<file path="config.mk">
export PLATFORM = asap7
export DESIGN_NAME = instruction_sequencer
export DESIGN_NICKNAME = d
export VERILOG_FILES = /design/src/rtl/instruction_sequencer.sv
export SDC_FILE = /design/constraint.sdc
export NUM_CORES = 1
export LEC_CHECK = 0
export BUFFER_PORTS_ARGS = -buffer_cell BUFx2_ASAP7_75t_R
export CAP_MARGIN = 40
export CORE_MARGIN = 1
export CORE_UTILIZATION = 51
export CORNER = TC
export CTS_CLUSTER_DIAMETER = 8
export DETAILED_ROUTE_END_ITERATION = 12
export PLACE_DENSITY = 0.72
export SYNTH_ARGS = -nofsm -noshare
export SYNTH_HDL_FRONTEND = slang
export SYNTH_SLANG_ARGS = --single-unit
</file>
<file path="constraint.sdc">
# times in ps, capacitances in fF
create_clock -name clk -period 520 [get_ports clk]
set_clock_uncertainty 10 [all_clocks]
set_input_delay 52 -clock clk [delete_from_list [all_inputs] [get_ports clk]]
set_output_delay 52 -clock clk [all_outputs]
set_load 5 [all_outputs]
</file>
<file path="src/rtl/instruction_sequencer.sv">
// CHIP-8 instruction sequencer: fetches big-endian opcodes, resolves control flow locally
// (jumps, call/return, skips, key-wait) and hands everything else to the execute stage.
module instruction_sequencer #(
    parameter int STACK_DEPTH = 16,
    parameter int ADDR_W      = 12,
    localparam int IDX_W      = $clog2(STACK_DEPTH),
    localparam int SP_W       = IDX_W + 1
) (
    input  logic              clk,
    input  logic              rst,
    input  logic [15:0]       pc,
    output logic [ADDR_W-1:0] mem_addr,
    output logic              mem_rd_en,
    input  logic [7:0]        mem_rdata,
    output logic [3:0]        reg_x,
    output logic [3:0]        reg_y,
    input  logic [7:0]        vx_data,
    input  logic [7:0]        vy_data,
    input  logic [7:0]        v0_data,
    input  logic              key_pressed,
    output logic              branching,
    output logic [ADDR_W-1:0] branch,
    output logic              offsetting,
    output logic [15:0]       offset,
    output logic              advance,
    output logic [15:0]       opcode,
    output logic              opcode_valid,
    input  logic              exec_ready,
    output logic              key_wait,
    output logic              stack_fault,
    output logic [2:0]        dbg_state_o,
    output logic [SP_W-1:0]   dbg_sp_o
);

    localparam logic [2:0] S_FETCH_HI = 3'd0;
    localparam logic [2:0] S_FETCH_LO = 3'd1;
    localparam logic [2:0] S_LATCH    = 3'd2;
    localparam logic [2:0] S_EXEC     = 3'd3;
    localparam logic [2:0] S_DISPATCH = 3'd4;
    localparam logic [2:0] S_WAIT_KEY = 3'd5;

    localparam logic [SP_W-1:0] SP_FULL = SP_W'(STACK_DEPTH);

    logic [2:0]        state_q, state_d;
    logic [SP_W-1:0]   sp_q, sp_d, sp_m1;
    logic [15:0]       opcode_q, opcode_d;
    logic [7:0]        hi_q, hi_d;
    logic              fault_q, fault_d;
    logic [ADDR_W-1:0] stack_q [STACK_DEPTH];
    logic              push_en;
    logic [ADDR_W-1:0] push_val;
    logic              is_skip, take_skip;
    logic [ADDR_W-1:0] nnn;
    logic [7:0]        nn;
    logic              unused_pc_hi;

    assign unused_pc_hi = ^pc[15:ADDR_W];
    assign nnn          = ADDR_W'(opcode_q[11:0]);
    assign nn           = opcode_q[7:0];
    assign sp_m1        = sp_q - SP_W'(1);

    always_comb begin
        state_d      = state_q;
        sp_d         = sp_q;
        opcode_d     = opcode_q;
        hi_d         = hi_q;
        fault_d      = fault_q;
        push_en      = 1'b0;
        push_val     = '0;
        is_skip      = 1'b0;
        take_skip    = 1'b0;
        mem_addr     = '0;
        mem_rd_en    = 1'b0;
        branching    = 1'b0;
        branch       = '0;
        offsetting   = 1'b0;
        offset       = '0;
        advance      = 1'b0;
        opcode_valid = 1'b0;
        // Gating on rst keeps every output quiet while reset is held, whatever the state.
        if (!rst) begin
            case (state_q)
                S_FETCH_HI: begin
                    mem_addr  = pc[ADDR_W-1:0];
                    mem_rd_en = 1'b1;
                    state_d   = S_FETCH_LO;
                end
                S_FETCH_LO: begin
                    mem_addr  = pc[ADDR_W-1:0] + ADDR_W'(1);
                    mem_rd_en = 1'b1;
                    hi_d      = mem_rdata;
                    state_d   = S_LATCH;
                end
                S_LATCH: begin
                    opcode_d = {hi_q, mem_rdata};
                    state_d  = S_EXEC;
                end
                S_EXEC: begin
                    state_d = S_FETCH_HI;
                    case (opcode_q[15:12])
                        4'h1: begin
                            branching = 1'b1;
                            branch    = nnn;
                        end
                        4'hB: begin
                            branching = 1'b1;
                            branch    = nnn + ADDR_W'(v0_data);
                        end
                        4'h2: begin
                            if (sp_q == SP_FULL) begin
                                fault_d = 1'b1;
                                advance = 1'b1;
                            end else begin
                                push_en   = 1'b1;
                                push_val  = pc[ADDR_W-1:0] + ADDR_W'(2);
                                sp_d      = sp_q + SP_W'(1);
                                branching = 1'b1;
                                branch    = nnn;
                            end
                        end
                        4'h0: begin
                            if (opcode_q == 16'h00EE) begin
                                if (sp_q == '0) begin
                                    fault_d = 1'b1;
                                    advance = 1'b1;
                                end else begin
                                    sp_d      = sp_m1;
                                    branching = 1'b1;
                                    branch    = stack_q[sp_m1[IDX_W-1:0]];
                                end
                            end else begin
                                state_d = S_DISPATCH;
                            end
                        end
                        4'h3: begin
                            is_skip   = 1'b1;
                            take_skip = (vx_data == nn);
                        end
                        4'h4: begin
                            is_skip   = 1'b1;
                            take_skip = (vx_data != nn);
                        end
                        4'h5, 4'h9: begin
                            if (opcode_q[3:0] == 4'h0) begin
                                is_skip   = 1'b1;
                                take_skip = (opcode_q[15:12] == 4'h5) ? (vx_data == vy_data)
                                                                      : (vx_data != vy_data);
                            end else begin
                                state_d = S_DISPATCH;
                            end
                        end
                        4'hF: state_d = (nn == 8'h0A) ? S_WAIT_KEY : S_DISPATCH;
                        default: state_d = S_DISPATCH;
                    endcase
                    if (is_skip) begin
                        if (take_skip) begin
                            offsetting = 1'b1;
                            offset     = 16'd2;
                        end else begin
                            advance = 1'b1;
                        end
                    end
                end
                S_WAIT_KEY: begin
                    if (key_pressed) state_d = S_DISPATCH;
                end
                S_DISPATCH: begin
                    opcode_valid = 1'b1;
                    if (exec_ready) begin
                        advance = 1'b1;
                        state_d = S_FETCH_HI;
                    end
                end
                default: state_d = S_FETCH_HI;
            endcase
        end
    end

    always_ff @(posedge clk) begin
        if (rst) begin
            state_q  <= S_FETCH_HI;
            sp_q     <= '0;
            opcode_q <= '0;
            hi_q     <= '0;
            fault_q  <= 1'b0;
        end else begin
            state_q  <= state_d;
            sp_q     <= sp_d;
            opcode_q <= opcode_d;
            hi_q     <= hi_d;
            fault_q  <= fault_d;
        end
    end

    always_ff @(posedge clk) begin
        if (push_en) stack_q[sp_q[IDX_W-1:0]] <= push_val;
    end

    assign reg_x       = opcode_q[11:8];
    assign reg_y       = opcode_q[7:4];
    assign opcode      = opcode_q;
    assign key_wait    = !rst && (state_q == S_WAIT_KEY);
    assign stack_fault = fault_q;
    assign dbg_state_o = state_q;
    assign dbg_sp_o    = sp_q;

endmodule

</file>
<file path="asap7_excerpts/config.mk">
# From asap7/config.mk (excerpt)
# A value set with ?= is a default, which the design's own settings replace.
export DONT_USE_CELLS          = *x1p*_ASAP7* *xp*_ASAP7*
export DONT_USE_CELLS          += SDF* ICG*
export PLACE_DENSITY ?= 0.60
export MIN_ROUTING_LAYER       ?= M2
export MIN_CLK_ROUTING_LAYER   ?= M4
export MAX_ROUTING_LAYER       ?= M7
</file>
<file path="asap7_excerpts/tech.lef">
# From asap7/lef/asap7_tech_1x_201209.lef (excerpt)
LAYER M2
  TYPE ROUTING ;
  DIRECTION HORIZONTAL ;
  WIDTH 0.018 ;
  PITCH 0.045 0.036 ;
END M2
LAYER M3
  TYPE ROUTING ;
  DIRECTION VERTICAL ;
  PITCH 0.036 ;
  WIDTH 0.018 ;
END M3
LAYER M4
  TYPE ROUTING ;
  DIRECTION HORIZONTAL ;
  PITCH 0.048 ;
  WIDTH 0.024 ;
END M4
LAYER M5
  TYPE ROUTING ;
  DIRECTION VERTICAL ;
  PITCH 0.048 ;
  WIDTH 0.024 ;
END M5
LAYER M6
  TYPE ROUTING ;
  DIRECTION HORIZONTAL ;
  PITCH 0.064 ;
  WIDTH 0.032 ;
END M6
LAYER M7
  TYPE ROUTING ;
  DIRECTION VERTICAL ;
  PITCH 0.064 ;
  WIDTH 0.032 ;
  TYPE ROUTING ;
  DIRECTION VERTICAL ;
END M7
# From asap7/lef/asap7sc7p5t_28_R_1x_220121a.lef (excerpt)
SITE asap7sc7p5t
  CLASS CORE ;
  SIZE 0.054 BY 0.270 ;
END asap7sc7p5t
</file>
<file path="asap7_excerpts/setRC.tcl">
# From asap7/setRC.tcl (excerpt)
# Resistance in kohm and capacitance in fF, per um of wire. Final timing uses extracted values instead.
set_layer_rc -layer M2 -resistance 4.62311E-02 -capacitance 1.84542E-01
set_layer_rc -layer M3 -resistance 3.63251E-02 -capacitance 1.53955E-01
set_layer_rc -layer M4 -resistance 2.03083E-02 -capacitance 1.89434E-01
set_layer_rc -layer M5 -resistance 1.93005E-02 -capacitance 1.71593E-01
set_layer_rc -layer M6 -resistance 1.18619E-02 -capacitance 1.76146E-01
set_layer_rc -layer M7 -resistance 1.25311E-02 -capacitance 1.47030E-01
set_wire_rc -signal -resistance 3.23151E-02 -capacitance 1.73323E-01
set_wire_rc -clock -resistance 5.13971E-02 -capacitance 1.44549E-01
</file>
<file path="asap7_excerpts/cells.lib">
/* An excerpt, not the whole library; the values are those that the flow read. It holds, for a
   selection of cell families, the type with the most instances after synthesis of the first run. It
   also covers part of the worst setup path after synthesis of the first run. Some of that path's
   arcs have their delay table, with only the index points near the path's slews and loads. Of an
   arc's conditions, only those that set its delay on the path are kept. The other tables are
   samples, cut to their first index points. Units and nominal conditions, the same in each file,
   are given once. Everything else is left out. */
/* asap7/lib/NLDM/asap7sc7p5t_AO_RVT_TT_nldm_211120.lib.gz */
library (asap7sc7p5t_AO_RVT_TT_nldm_211120) {
  delay_model : table_lookup;
  capacitive_load_unit (1,ff);
  leakage_power_unit : "1pW";
  time_unit : "1ps";
  voltage_unit : "1V";
  nom_temperature : 25;
  nom_voltage : 0.7;
  operating_conditions (PVT_0P7V_25C) {
    process : 1;
    temperature : 25;
    voltage : 0.7;
  }
  lu_table_template (delay_template_7x7_x1) {
    variable_1 : input_net_transition;
    variable_2 : total_output_net_capacitance;
  }
  cell (AO32x1_ASAP7_75t_R) {
    area : 0.11664;
    pin (Y) {
      direction : output;
      function : "(A1 * A2 * A3) + (B1 * B2)";
      max_capacitance : 46.08;
      timing () {
        related_pin : "A3";
        timing_sense : positive_unate;
        timing_type : combinational;
        when : "(A1 * A2 * B1 * !B2)";
        cell_fall (delay_template_7x7_x1) {
          index_1 ("10, 20, 40");
          index_2 ("0.72, 1.44");
          values ( \
            "31.2542, 34.6926", \
            "33.9202, 37.3671", \
            "39.0819, 42.5311" \
          );
        }
      }
    }
    pin (A1) {
      direction : input;
      capacitance : 0.502399;
    }
    pin (A2) {
      direction : input;
      capacitance : 0.416872;
    }
    pin (A3) {
      direction : input;
      capacitance : 0.465327;
    }
    pin (B1) {
      direction : input;
      capacitance : 0.443051;
    }
    pin (B2) {
      direction : input;
      capacitance : 0.401133;
    }
  }
}
/* asap7/lib/NLDM/asap7sc7p5t_INVBUF_RVT_TT_nldm_220122.lib.gz */
library (asap7sc7p5t_INVBUF_RVT_TT_nldm_211120) {
  lu_table_template (delay_template_7x7_x1) {
    variable_1 : input_net_transition;
    variable_2 : total_output_net_capacitance;
  }
  cell (INVx1_ASAP7_75t_R) {
    area : 0.04374;
    leakage_power () {
      value : 51.1588;
    }
    pin (Y) {
      direction : output;
      function : "!A";
      max_capacitance : 46.08;
      timing () {
        related_pin : "A";
        timing_sense : negative_unate;
        timing_type : combinational;
        cell_fall (delay_template_7x7_x1) {
          index_1 ("40, 80");
          index_2 ("0.72, 1.44, 2.88, 5.76, 11.52, 23.04");
          values ( \
            "13.269, 17.8226, 24.5832, 35.049, 53.655, 90.7296", \
            "17.3575, 23.7179, 33.1966, 47.1425, 68.0362, 105.158" \
          );
        }
      }
    }
    pin (A) {
      direction : input;
      capacitance : 0.619928;
    }
  }
}
/* asap7/lib/NLDM/asap7sc7p5t_OA_RVT_TT_nldm_211120.lib.gz */
library (asap7sc7p5t_OA_RVT_TT_nldm_211120) {
  lu_table_template (delay_template_7x7_x1) {
    variable_1 : input_net_transition;
    variable_2 : total_output_net_capacitance;
  }
  cell (OA21x2_ASAP7_75t_R) {
    area : 0.10206;
    leakage_power () {
      value : 177.822;
    }
    pin (Y) {
      direction : output;
      function : "(A1 * B) + (A2 * B)";
      max_capacitance : 92.16;
      timing () {
        related_pin : "A2";
        timing_sense : positive_unate;
        timing_type : combinational;
        cell_rise (delay_template_7x7_x1) {
          index_1 ("20, 40, 80");
          index_2 ("1.44, 2.88, 5.76");
          values ( \
            "25.0815, 28.7889, 35.1427", \
            "30.4579, 34.2161, 40.6171", \
            "37.5219, 41.3087, 47.7612" \
          );
        }
      }
    }
    pin (A1) {
      direction : input;
      capacitance : 0.554684;
    }
    pin (A2) {
      direction : input;
      capacitance : 0.584891;
    }
    pin (B) {
      direction : input;
      capacitance : 0.572654;
    }
  }
}
/* asap7/lib/NLDM/asap7sc7p5t_SEQ_RVT_TT_nldm_220123.lib */
library (asap7sc7p5t_SEQ_RVT_TT_nldm_220123) {
  lu_table_template (delay_template_7x7) {
    variable_1 : input_net_transition;
    variable_2 : total_output_net_capacitance;
  }
  power_lut_template (passive_power_template_7x1) {
    variable_1 : input_transition_time;
  }
  cell (DFFHQNx1_ASAP7_75t_R) {
    area : 0.2916;
    leakage_power () {
      value : 229.737;
    }
    pin (QN) {
      direction : output;
      function : "IQN";
      max_capacitance : 46.08;
      timing () {
        related_pin : "CLK";
        timing_sense : non_unate;
        timing_type : rising_edge;
        cell_rise (delay_template_7x7) {
          index_1 ("5, 10");
          index_2 ("2.88, 5.76");
          values ( \
            "59.6949, 73.0025", \
            "61.4278, 74.7336" \
          );
        }
      }
    }
    pin (CLK) {
      direction : input;
      capacitance : 0.474736;
      internal_power () {
        when : "(!D * !QN)";
        fall_power (passive_power_template_7x1) {
          index_1 ("5, 10, 20");
          values ( \
            "0.573837, 0.570405, 0.564506" \
          );
        }
      }
    }
    pin (D) {
      direction : input;
      capacitance : 0.558822;
    }
    ff (IQN,IQNN) {
      clocked_on : "CLK";
      next_state : "!D";
    }
  }
}
/* asap7/lib/NLDM/asap7sc7p5t_SIMPLE_RVT_TT_nldm_211120.lib.gz */
library (asap7sc7p5t_SIMPLE_RVT_TT_nldm_211120) {
  lu_table_template (delay_template_7x7_x1) {
    variable_1 : input_net_transition;
    variable_2 : total_output_net_capacitance;
  }
  cell (AND2x2_ASAP7_75t_R) {
    area : 0.08748;
    pin (Y) {
      direction : output;
      function : "(A * B)";
      max_capacitance : 92.16;
      timing () {
        related_pin : "A";
        timing_sense : positive_unate;
        timing_type : combinational;
        cell_fall (delay_template_7x7_x1) {
          index_1 ("20, 40, 80");
          index_2 ("1.44, 2.88");
          values ( \
            "25.4196, 28.5315", \
            "32.0602, 35.2617", \
            "42.0096, 45.4473" \
          );
        }
      }
    }
    pin (A) {
      direction : input;
      capacitance : 0.483326;
    }
    pin (B) {
      direction : input;
      capacitance : 0.526322;
    }
  }
  cell (FAx1_ASAP7_75t_R) {
    area : 0.20412;
    pin (CON) {
      direction : output;
      function : "(!A * !B) + (!A * !CI) + (!B * !CI)";
      max_capacitance : 46.08;
      timing () {
        related_pin : "CI";
        timing_sense : negative_unate;
        timing_type : combinational;
        when : "(!A * B)";
        cell_rise (delay_template_7x7_x1) {
          index_1 ("10, 20");
          index_2 ("1.44, 2.88, 5.76");
          values ( \
            "25.8776, 37.3081, 60.1437", \
            "28.9828, 40.3977, 63.193" \
          );
        }
      }
    }
    pin (SN) {
      direction : output;
      function : "(A * B * !CI) + (A * !B * CI) + (!A * B * CI) + (!A * !B * !CI)";
      max_capacitance : 46.08;
    }
    pin (A) {
      direction : input;
      capacitance : 1.82696;
    }
    pin (B) {
      direction : input;
      capacitance : 1.99671;
    }
    pin (CI) {
      direction : input;
      capacitance : 1.49446;
    }
  }
  cell (NAND2x1_ASAP7_75t_R) {
    area : 0.08748;
    leakage_power () {
      value : 91.2355;
    }
    pin (Y) {
      direction : output;
      function : "(!A) + (!B)";
      max_capacitance : 46.08;
    }
    pin (A) {
      direction : input;
      capacitance : 0.990183;
    }
    pin (B) {
      direction : input;
      capacitance : 0.990331;
    }
  }
  cell (NOR2x1_ASAP7_75t_R) {
    area : 0.08748;
    pin (Y) {
      direction : output;
      function : "(!A * !B)";
      max_capacitance : 46.08;
      timing () {
        related_pin : "B";
        timing_sense : negative_unate;
        timing_type : combinational;
        cell_fall (delay_template_7x7_x1) {
          index_1 ("10, 20, 40");
          index_2 ("0.72, 1.44");
          values ( \
            "9.06089, 11.5417", \
            "11.6821, 14.8341", \
            "15.2783, 19.5744" \
          );
        }
      }
    }
    pin (A) {
      direction : input;
      capacitance : 1.00136;
    }
    pin (B) {
      direction : input;
      capacitance : 1.01718;
    }
  }
}
</file>
* The excerpt's cells in the synthesized netlist of the first run
** Cells by type
- NAND2x1 :: count 268, area 23.445 um2
- DFFHQNx1 :: count 225, area 65.610 um2
- OA21x2 :: count 207, area 21.126 um2
- INVx1 :: count 118, area 5.161 um2
- AND2x2 :: count 44, area 3.849 um2
- NOR2x1 :: count 14, area 1.225 um2
- AO32x1 :: count 11, area 1.283 um2
- FAx1 :: count 1, area 0.204 um2
- types not in the excerpt (40) :: count 600, area 63.219 um2
- all cells :: count 1488, area 185.122 um2

* Slew, load and delay along the worst setup path after synthesis of the first run
No wires, ideal clock.
** Start of the path
- Path type :: reg-to-output
- Launch clock arrival :: 0.0 ps
** Arc by arc
- DFFHQNx1 :: arc CLK -> QN, edge in and out rise -> rise, input transition 0.0 ps, fanout 6, load 3.88 fF, cell delay 62.6 ps, output arrival 62.6 ps
- INVx1 :: arc A -> Y, edge in and out rise -> fall, input transition 45.3 ps, fanout 4, load 6.51 fF, cell delay 39.1 ps, output arrival 101.7 ps
- AND2x2 :: arc A -> Y, edge in and out fall -> fall, input transition 50.6 ps, fanout 1, load 1.49 fF, cell delay 34.8 ps, output arrival 136.5 ps
- FAx1 :: arc CI -> CON, edge in and out fall -> rise, input transition 11.5 ps, fanout 2, load 1.59 fF, cell delay 27.6 ps, output arrival 164.1 ps
- INVx1 :: arc A -> Y, edge in and out rise -> fall, input transition 56.1 ps, fanout 1, load 0.96 fF, cell delay 16.7 ps, output arrival 180.7 ps
- MAJx2 :: arc C -> Y, edge in and out fall -> fall, input transition 18.7 ps, fanout 3, load 2.13 fF, cell delay 33.0 ps, output arrival 213.7 ps
- OA211x2 :: arc A1 -> Y, edge in and out fall -> fall, input transition 15.1 ps, fanout 1, load 0.87 fF, cell delay 32.5 ps, output arrival 246.2 ps
- AOI221x1 :: arc C -> Y, edge in and out fall -> rise, input transition 13.6 ps, fanout 2, load 1.52 fF, cell delay 19.7 ps, output arrival 265.9 ps
- OA21x2 :: arc A2 -> Y, edge in and out rise -> rise, input transition 30.6 ps, fanout 4, load 3.11 fF, cell delay 32.2 ps, output arrival 298.1 ps
- NOR2x1 :: arc B -> Y, edge in and out rise -> fall, input transition 19.5 ps, fanout 2, load 0.92 fF, cell delay 12.4 ps, output arrival 310.5 ps
- AO32x1 :: arc A3 -> Y, edge in and out fall -> fall, input transition 18.4 ps, fanout 1, load 0.58 fF, cell delay 32.8 ps, output arrival 343.4 ps
- OA21x2 :: arc A2 -> Y, edge in and out fall -> fall, input transition 11.3 ps, fanout 1, load 5.00 fF, cell delay 33.2 ps, output arrival 376.6 ps
** End of the path
- Arrival :: 376.6 ps
- Required time :: 458.0 ps
- Setup slack :: 81.4 ps

==> summary.txt, run 1 <==
Synthesis
  • Largest family of logic cells by synthesized area: compound AO/OA/AOI/OAI gates
  • Post-synthesis sequential area ratio: 0.354
  • Syn_area_per_cell: 0.124 µm²
  • Main synth FF type: DFFHQNx1
  • Yosys cell types: 48
  • Compound-cell area share of the yosys netlist: 0.260
  • Post-synthesis xor/xnor area fraction: 0.0436
  • Syn. warnings: 1
  • Post-Synthesis Cell Area: 185 µm²
  • Register bit total from synthesis: 225
  • FFs w/ async S/R, synth: 0
  • Post-synthesis simple-gate area fraction: 0.238
  • Post-Syn Instances: 1488
  • Adder-Cell Fraction of Synth Area: 0.00394

Status
  • Status: completed

Clock network
  • TritonCTS buffer count: 27
  • Worst skew pair latency: 102 ps
  • H-tree Lvls: 1
  • Max Buffers Root-to-Sink: 3
  • Clock slew at reported path FFs: 17 ps
  • Root buf cell: BUFx4
  • Clk sinks: 225
  • CTS tree: built

Setup path
  • Reg2reg start: dbg_state_o[0]
  • WP data required: 458 ps
  • Worst EP arrival: 453 ps
  • Reg-to-reg endpoint: stack_q[8][10]
  • Worst setup endpoint: branch[10]
  • Endpoint class of the critical path: primary output
  • Number of cells on the worst reg-to-reg path: 7
  • CP Launch Point: opcode[0]
  • Startpoint Class: register
  • Flop2flop setup slack: 105 ps
  • Worst-path maximum fanout: 4
  • Worst setup path category: reg2out

Final layout
  • Layout cell share with drive strength beyond 1: 0.452
  • Layout Nets: 1639
  • Area delta synth->final: 9.01%
  • Ant. Diodes: 0
  • Commonest non-fill, non-tap cell in the layout: NAND2x1
  • Fin area: 202 µm²
  • Commonest cells after routing, fill and taps aside: 266 x NAND2x1, 220 x DFFHQNx1, 207 x OA21x2
  • Final Core Density: 0.562

Power
  • Pwr Density: 5830 nW/µm²
  • Max VDD drop: 1.59 mV
  • Lkg Pwr: 223 nW
  • Design Power: 0.00118 W

Global routing
  • First-pass GRT wire length: 6.51 mm
  • Overflow after GRT: 0
  • Total global-route track usage: 0.115
  • Largest net degree at the start of global routing: 48
  • Vias in the first global route: 12.1k

Timing
  • Final setup viols: 0
  • Least-Margin Pin Slew: 181 ps
  • Final WS setup: 4.64 ps
  • Fin. Hold Viols: 0
  • RSZ-0062 raised after global routing: yes
  • Final Max Tran Viols: 0
  • Final min period: 515 ps
  • Max_slew headroom: 0.435
  • Highest clock rate: 1940 MHz
  • Fin crit share: 0.991

Drt
  • Drt pass-1 iters: 4
  • Vias after detailed routing: 13.7k
  • Vias/cell: 7.83
  • Detail Route Antenna Nets: 0
  • Wire per inst: 2.46 µm
  • M2 wire length: 1.64 mm
  • Final wirelength: 4.30 mm
  • M3 routed WL: 2.06 mm
  • Iter 0 DRT Violations: 327
  • WL M4: 489 µm
  • Post-route DRC: 0

Placement
  • Placer congestion estimate: 0.592
  • DP HPWL: 2.79 mm
  • Pre-CTS setup slack: 68.2 ps
  • I/O Buffers: 111
  • Dpl cell area: 187 µm²

Floorplanning
  • Die X: 21.1 µm
  • Initial Utilization: 0.515
  • Die Height: 21.1 µm
  • Row cnt: 70
  • I/O pin cnt: 131
  • DIE AREA: 443 µm²
  • Core ar.: 359 µm²

Worst hold path
  • HP Class: in2reg

Run
  • Max cap viols: 0
-- worst min-delay path by stage --
stage,depth (start not counted),slack (ps),from,end
after floorplan,1,37,rst,dbg_state_o[2]
after global placement,1,43,stack_q[6][11],stack_q[6][11]
after detailed placement,1,44,stack_q[6][11],stack_q[6][11]
after CTS,3,6,pc[10],stack_q[15][10]
after global routing,3,3,pc[10],stack_q[15][10]
final,4,9,mem_rdata[4],hi_q[4]
-- routing by layer --
layer,vias to the layer above,part of all wire,GRT usage
M7,-,0,0
M6,0,0,0
M5,0,0.026,0.0156
M4,120,0.11,0.0237
M3,908,0.48,0.236
M2,7467,0.38,0.282
M1,5180,-,-
-- Yosys cell counts (all sizes together) (3+ instances only) --
master    n  area [µm²]
DFFHQN  225        65.6
OR3      53        4.71
XNOR2    33        5.35
AND2     47        4.29
XOR2     17        2.73
AO21     70        6.12
AO221     6       0.875
OAI22    11        1.60
AND5      5       0.758
OA211   111        12.9
AOI21    12        1.40
OR2      25        2.19
OR4      12        1.27
INV     130        5.92
AO32     11        1.28
NAND2   269        23.6
AND3     43        3.89
MAJ       4       0.525
OA222     3       0.525
AND4     17        1.74
BUF     142        12.5
NOR2     14        1.22
OA21    207        21.1
OAI21     9        1.05
-- flip-flops by register name, summed over array words and instances (netlist names) --
name and count:
dbg_state_o 3, opcode 16, hi_q 8, stack_fault 1
stack_q 192, dbg_sp_o 5
-- logic make-up after synthesis --
kind of cell / after synthesis
simple gates: 487
compound gates: 448
buf+inv: 272
flops: 225
xor+xnor: 50
fa+ha+maj: 5
other cells: 1
-- area by class of cell --
| type | count | area [µm²] |
|---|---|---|
| inverter | 130 | 5.96 |
| multi-input combinational | 993 | 102 |
| sequential | 225 | 65.7 |
| tie | 15 | 0.656 |
| fill | 1887 | 157 |
| timing repair buffer | 194 | 16.7 |
| clock buffer | 48 | 6.56 |
| clock inverter | 2 | 0.233 |
| tap | 140 | 4.08 |
-- power breakdown --
group / switching, W / internal, W / total [W]
sequential: 0.0000164 / 0.000535 / 0.000551
clock: 0.000189 / 0.000228 / 0.000417
combinational: 0.000112 / 0.0000958 / 0.000208
total: 0.000317 / 0.000858 / 0.00118
-- stage by stage --
step	setup TNS, ps	hold WS, ps	cells
floorplan	0	36.7	1502
global placement	0	42.9	1630
detailed placement	0	44.2	1630
CTS	-0.103	5.90	1735
global route	-31.4	3.24	1747
finish	0	9.37	1747
-- worst max-delay path, cell delays in order (launching register included) --
cell and delay, ps:
DFFHQNx1 59, INVx2 12, AND2x4 20, FAx1 25, INVx1 17, MAJx2 34, OA211x2 33, AOI221x1 21
OA21x2 34, NOR2x1 15, AO32x1 32, OA21x2 26, BUFx6f 20
-- what timing repair did --
action,4_1_cts,5_1_grt
resized for setup,32,23
hold endpoints to repair,32,0
endpoints found under the setup margin,12,9
pin swaps,6,21
gates cloned,4,0
setup buffers,26,12
hold buffers,25,0
Power figures use the tool's default switching activity.
==> inputs of run 2 (changes only) <==
--- a/config.mk
+++ b/config.mk
@@ -8,11 +8,10 @@
 export BUFFER_PORTS_ARGS = -buffer_cell BUFx2_ASAP7_75t_R
 export CAP_MARGIN = 40
 export CORE_MARGIN = 1
-export CORE_UTILIZATION = 51
+export CORE_UTILIZATION = 43
 export CORNER = TC
 export CTS_CLUSTER_DIAMETER = 8
 export DETAILED_ROUTE_END_ITERATION = 12
-export PLACE_DENSITY = 0.72
 export SYNTH_ARGS = -nofsm -noshare
 export SYNTH_HDL_FRONTEND = slang
 export SYNTH_SLANG_ARGS = --single-unit
==> run 2 against run 1 <==
Critical path depth decreased by 3. Worst hold slack got worse by 0.64 ps. Setup slack got worse by 3.0 ps. Via count decreased by 0.38%. Non-clock buffer count increased by 13. First-iteration DRC count decreased by 44%. Sequential share of layout area decreased by 0.45 points. Final cell count increased by 1.2%. Register-to-register slack improved by 4 ps. Wire length increased by 5.8%.
==> summary.txt, run 2 (synthesized netlist as in run 1, its figures left out) <==
Final layout
  • Ant. Diodes: 0
  • Commonest cells after routing, fill and taps aside: 265 x NAND2x1, 220 x DFFHQNx1, 207 x OA21x2
  • Layout Nets: 1650
  • Layout cell share with drive strength beyond 1: 0.458
  • Commonest non-fill, non-tap cell in the layout: NAND2x1
  • Fin area: 205 µm²
  • Number of flip-flops in the largest register: 192
  • Area delta synth->final: 10.6%

Timing
  • Least-Margin Pin Slew: 187 ps
  • Final min period: 518 ps
  • Fin. Hold Viols: 0
  • RSZ-0062 raised after global routing: yes
  • Final Max Tran Viols: 0
  • Highest clock rate: 1930 MHz
  • Final setup viols: 0
  • Fin crit share: 0.997
  • Max_slew headroom: 0.417
  • Setup TNS: 0 ps

Drt
  • Post-route DRC: 0
  • Vias/cell: 7.71
  • M3 routed WL: 2.13 mm
  • Drt pass-1 iters: 3
  • Final wirelength: 4.55 mm
  • Vias after detailed routing: 13.6k
  • Iter 0 DRT Violations: 182
  • M2 wire length: 1.91 mm
  • Detail Route Antenna Nets: 0
  • WL M4: 396 µm
  • Wire per inst: 2.57 µm

Placement
  • I/O Buffers: 111
  • Dpl cell area: 188 µm²
  • Placer congestion estimate: 0.565
  • DP HPWL: 2.98 mm

Power
  • Reg power frac: 0.454
  • Internal: 0.000897 W
  • Design Power: 0.00122 W
  • Max VDD drop: 2.35 mV
  • Pwr Density: 5940 nW/µm²
  • Clock Power Share: 0.373
  • Switching share of power: 0.262
  • Lkg Pwr: 230 nW
  • Combinational share of power: 0.173
  • NetSw: 0.000318 W

Clock network
  • Clk sinks: 225
  • Max Buffers Root-to-Sink: 3
  • H-tree Lvls: 1
  • CTS tree: built
  • TritonCTS buffer count: 28
  • Clock slew at reported path FFs: 16 ps
  • Worst skew pair latency: 102 ps
  • Root buf cell: BUFx4

Floorplanning
  • Die X: 22.7 µm
  • I/O pin cnt: 131
  • Core ar.: 424 µm²
  • Row cnt: 76
  • Die Height: 22.7 µm
  • Initial Utilization: 0.436
  • DIE AREA: 517 µm²

Global routing
  • First-pass GRT wire length: 6.61 mm
  • Total global-route track usage: 0.101
  • Largest net degree at the start of global routing: 45
  • Overflow after GRT: 0
  • Vias in the first global route: 11.7k

Setup path
  • Worst-path maximum fanout: 22
  • Worst EP arrival: 456 ps
  • Worst setup path category: reg2out
  • Startpoint Class: register
  • WP data required: 458 ps
  • Endpoint class of the critical path: primary output

Status
  • Status: completed

Run
  • Max cap viols: 0

Worst hold path
  • HP Class: in2reg
==> run 2: changes by cell type in the layout (fill, tap and decap cells not counted), moves of 3 or more <==
cell | before | now
BUFx3 | 45 | 50
BUFx8 | 24 | 29
BUFx2 | 140 | 136
BUFx6f | 14 | 17
XNOR2x1 | 7 | 4
==> run 2: layer usage <==
layer  up-vias  global-route usage  part of all wire
M1        5200                   -                 -
M2        7636               0.251              0.42
M3         677               0.202              0.47
M4         110              0.0223             0.087
M5           0              0.0173             0.025
M6           0                   0                 0
M7           -                   0                 0
==> run 2: worst paths after layout <==
path,start,end,slack (ps),depth (start not counted)
hold reg to reg,stack_q[6][11],stack_q[6][11],43,1
setup reg to reg,dbg_state_o[0],stack_q[15][11],109,8
hold / removal,mem_rdata[7],hi_q[7],9,4
setup / recovery,dbg_sp_o[1],branch[7],2,9
==> run 2: critical path, cell delays in order, from the launching register on <==
cell      delay, ps
DFFHQNx3         75
BUFx6f           31
BUFx24           30
OA211x2          40
OR3x1            30
OA211x2          40
OA21x2           28
AO21x1           23
OA21x2           25
BUFx6f           20
==> run 2: layout make-up <==
cell class | instances | area (µm²)
Fill cell | 2150 | 220
Multi-Input combinational cell | 990 | 102
Sequential cell | 225 | 65.7
Timing Repair Buffer | 207 | 18.9
Clock buffer | 48 | 7.38
Inverter | 130 | 5.98
Tap cell | 152 | 4.43
Tie cell | 15 | 0.656
Clock inverter | 1 | 0.0729
==> run 2: through the flow <==
step / cells / hold slack (ps) / setup WS (ps) / util
after floorplan: 1502 / 36.7 / 81.4 / -
after global placement: 1645 / 43.2 / 50.5 / 0.443
after detailed placement: 1645 / 44.0 / 47.4 / 0.443
after CTS: 1753 / 2.74 / 0.549 / 0.475
after global routing: 1768 / 0.222 / -12.0 / 0.482
final: 1768 / 8.72 / 1.61 / 0.482
==> run 2: what timing repair did <==
item	CTS	global route
pin swaps	11	16
endpoints found under the hold margin	36	0
setup buffers	32	10
resized for setup	32	27
hold buffers	25	0
cloned	2	5
setup endpoints to repair	12	11
==> run 2: power groups by stage <==
stage                     clock network, W  registers, W  logic (W)
final                             0.000453      0.000551   0.000211
after global routing              0.000474      0.000551   0.000220
after CTS                         0.000457      0.000551   0.000205
after detailed placement                 0      0.000568   0.000193
after global placement                   0      0.000568   0.000192
after floorplan                          0      0.000562   0.000167
==> inputs of run 3 (changes only) <==
--- a/config.mk
+++ b/config.mk
@@ -10,8 +10,8 @@
 export CORE_MARGIN = 1
 export CORE_UTILIZATION = 43
 export CORNER = TC
-export CTS_CLUSTER_DIAMETER = 8
 export DETAILED_ROUTE_END_ITERATION = 12
+export PLACE_DENSITY = 0.65
 export SYNTH_ARGS = -nofsm -noshare
 export SYNTH_HDL_FRONTEND = slang
 export SYNTH_SLANG_ARGS = --single-unit
==> run 3 against run 2 <==
Worst hold slack lost 1.4 ps. Combinational power is essentially flat. Final cell count is essentially flat. Count of clock-buffer cells in the layout grew 1. Utilization grew 0.37 points. Critical path depth is the same. Critical endpoint is now branch[9].
==> summary.txt, run 3 (synthesized netlist as in run 1, its figures left out) <==
Floorplanning
  • Initial Utilization: 0.436
  • Die X: 22.7 µm
  • DIE AREA: 517 µm²
  • Core ar.: 424 µm²
  • Die Height: 22.7 µm
  • I/O pin cnt: 131
  • Row cnt: 76

Clock network
  • H-tree Lvls: 1
  • Clock slew at reported path FFs: 16 ps
  • TritonCTS buffer count: 28
  • Max Buffers Root-to-Sink: 3
  • Root buf cell: BUFx4
  • Worst skew pair latency: 103 ps
  • CTS tree: built
  • Clk sinks: 225

Setup path
  • WP data required: 458 ps
  • Worst-path maximum fanout: 8
  • Startpoint Class: register
  • Reg2reg start: dbg_state_o[0]
  • Reg-to-reg endpoint: stack_q[15][5]
  • Flop2flop setup slack: 98 ps
  • Number of cells on the worst reg-to-reg path: 7
  • Endpoint class of the critical path: primary output
  • Worst EP arrival: 453 ps
  • Worst setup path category: reg2out

Timing
  • Final WS setup: 5.11 ps
  • RSZ-0062 raised after global routing: yes
  • Final Max Tran Viols: 0
  • Final min period: 515 ps
  • Fin crit share: 0.990
  • Least-Margin Pin Slew: 210 ps
  • Highest clock rate: 1940 MHz
  • Hold slack: 7.30 ps
  • Final setup viols: 0
  • Max_slew headroom: 0.345
  • Fin. Hold Viols: 0

Drt
  • Wire per inst: 2.61 µm
  • Drt pass-1 iters: 4
  • WL M4: 523 µm
  • Detail Route Antenna Nets: 0
  • M3 routed WL: 2.13 mm
  • M2 wire length: 1.82 mm
  • Vias/cell: 7.80
  • Post-route DRC: 0
  • Vias after detailed routing: 13.8k
  • Final wirelength: 4.62 mm
  • Iter 0 DRT Violations: 341

Placement
  • Placer congestion estimate: 0.583
  • I/O Buffers: 111
  • Placed cell count: 1641
  • DP HPWL: 2.88 mm
  • Pre-CTS setup slack: 65.2 ps
  • Dpl cell area: 188 µm²

Final layout
  • Fin area: 206 µm²
  • Area delta synth->final: 11.4%
  • Commonest non-fill, non-tap cell in the layout: NAND2x1
  • Ant. Diodes: 0
  • Commonest cells after routing, fill and taps aside: 266 x NAND2x1, 220 x DFFHQNx1, 207 x OA21x2
  • Layout Nets: 1648
  • Storage cell area: 65.7 µm²
  • Fillers: 2112
  • Layout cell share with drive strength beyond 1: 0.457
  • Multi-input logic area: 102 µm²
  • Final non-filler cell total: 1767
  • Number of flip-flops in the largest register: 192

Power
  • Max VDD drop: 2.54 mV
  • Clock Power Share: 0.366
  • Lkg Pwr: 235 nW
  • Internal: 0.000883 W
  • Design Power: 0.00120 W
  • NetSw: 0.000318 W
  • Combinational share of power: 0.174
  • Switching share of power: 0.265
  • Reg power frac: 0.460
  • Pwr Density: 5820 nW/µm²

Worst hold path
  • Hold_sp: mem_rdata[5]
  • HP Class: in2reg
  • Min-Delay Endpoint: hi_q[5]
  • WHS Path Cells: 4

Status
  • Status: completed

Global routing
  • Overflow after GRT: 0
  • First-pass GRT wire length: 6.64 mm
  • Total global-route track usage: 0.102
  • Vias in the first global route: 12.1k
  • Largest net degree at the start of global routing: 45

Run
  • Max cap viols: 0
## run 3: stage by stage
stage / utilization / setup TNS, ps
after CTS: 0.475 / -1.97
after global routing: 0.486 / -37.5
final: 0.486 / 0
after floorplan: - / 0
after global placement: 0.442 / 0
after detailed placement: 0.442 / 0
## run 3: cell type report
cell class	instances	share of cell area
sequential	225	0.319
inverter	130	0.0291
clock buffer	49	0.0344
tap	152	0.0215
multi-input combinational	993	0.495
clock inverter	1	0.00170
timing repair buffer	202	0.0962
tie	15	0.00318
## run 3: power by group through the flow
stage / clock (W) / combinational [W] / sequential (W)
after detailed placement: 0 / 0.000191 / 0.000569
after floorplan: 0 / 0.000167 / 0.000562
after global placement: 0 / 0.000190 / 0.000569
after global routing: 0.000460 / 0.000217 / 0.000552
final: 0.000440 / 0.000209 / 0.000552
after CTS: 0.000442 / 0.000203 / 0.000552
## run 3: how the worst max path moves through the flow
stage,from,cells after the start,end
2_1_floorplan,opcode[0],11,branch[9]
3_3_place_gp,opcode[0],12,branch[10]
3_5_place_dp,opcode[0],12,branch[10]
4_1_cts,opcode[1],11,branch[10]
5_1_grt,opcode[0],12,branch[9]
6_report,dbg_sp_o[1],9,branch[9]
## run 3: routing by layer
layer / up-vias / global-route usage / part of all wire
M7: - / 0 / 0
M6: 0 / 0 / 0
M5: 0 / 0.0197 / 0.032
M4: 135 / 0.0299 / 0.11
M3: 869 / 0.201 / 0.46
M2: 7586 / 0.246 / 0.39
M1: 5195 / - / -
## run 3: timing repair
item	CTS	global route
setup buffers	24	13
endpoints found under the setup margin	12	12
gates cloned	6	8
pin swaps	9	24
hold endpoints to repair	36	0
gates resized for setup	31	45
hold buffers	25	0
## run 3: critical path, cell delays in order, from the launching register on
cell and delay [ps]:
DFFHQNx3 77, BUFx12f 28, AND3x4 30, XNOR2x2 48, OR3x1 38, AND3x1 22, OR2x2 25, AO32x1 31
OA21x2 26, BUFx6f 20
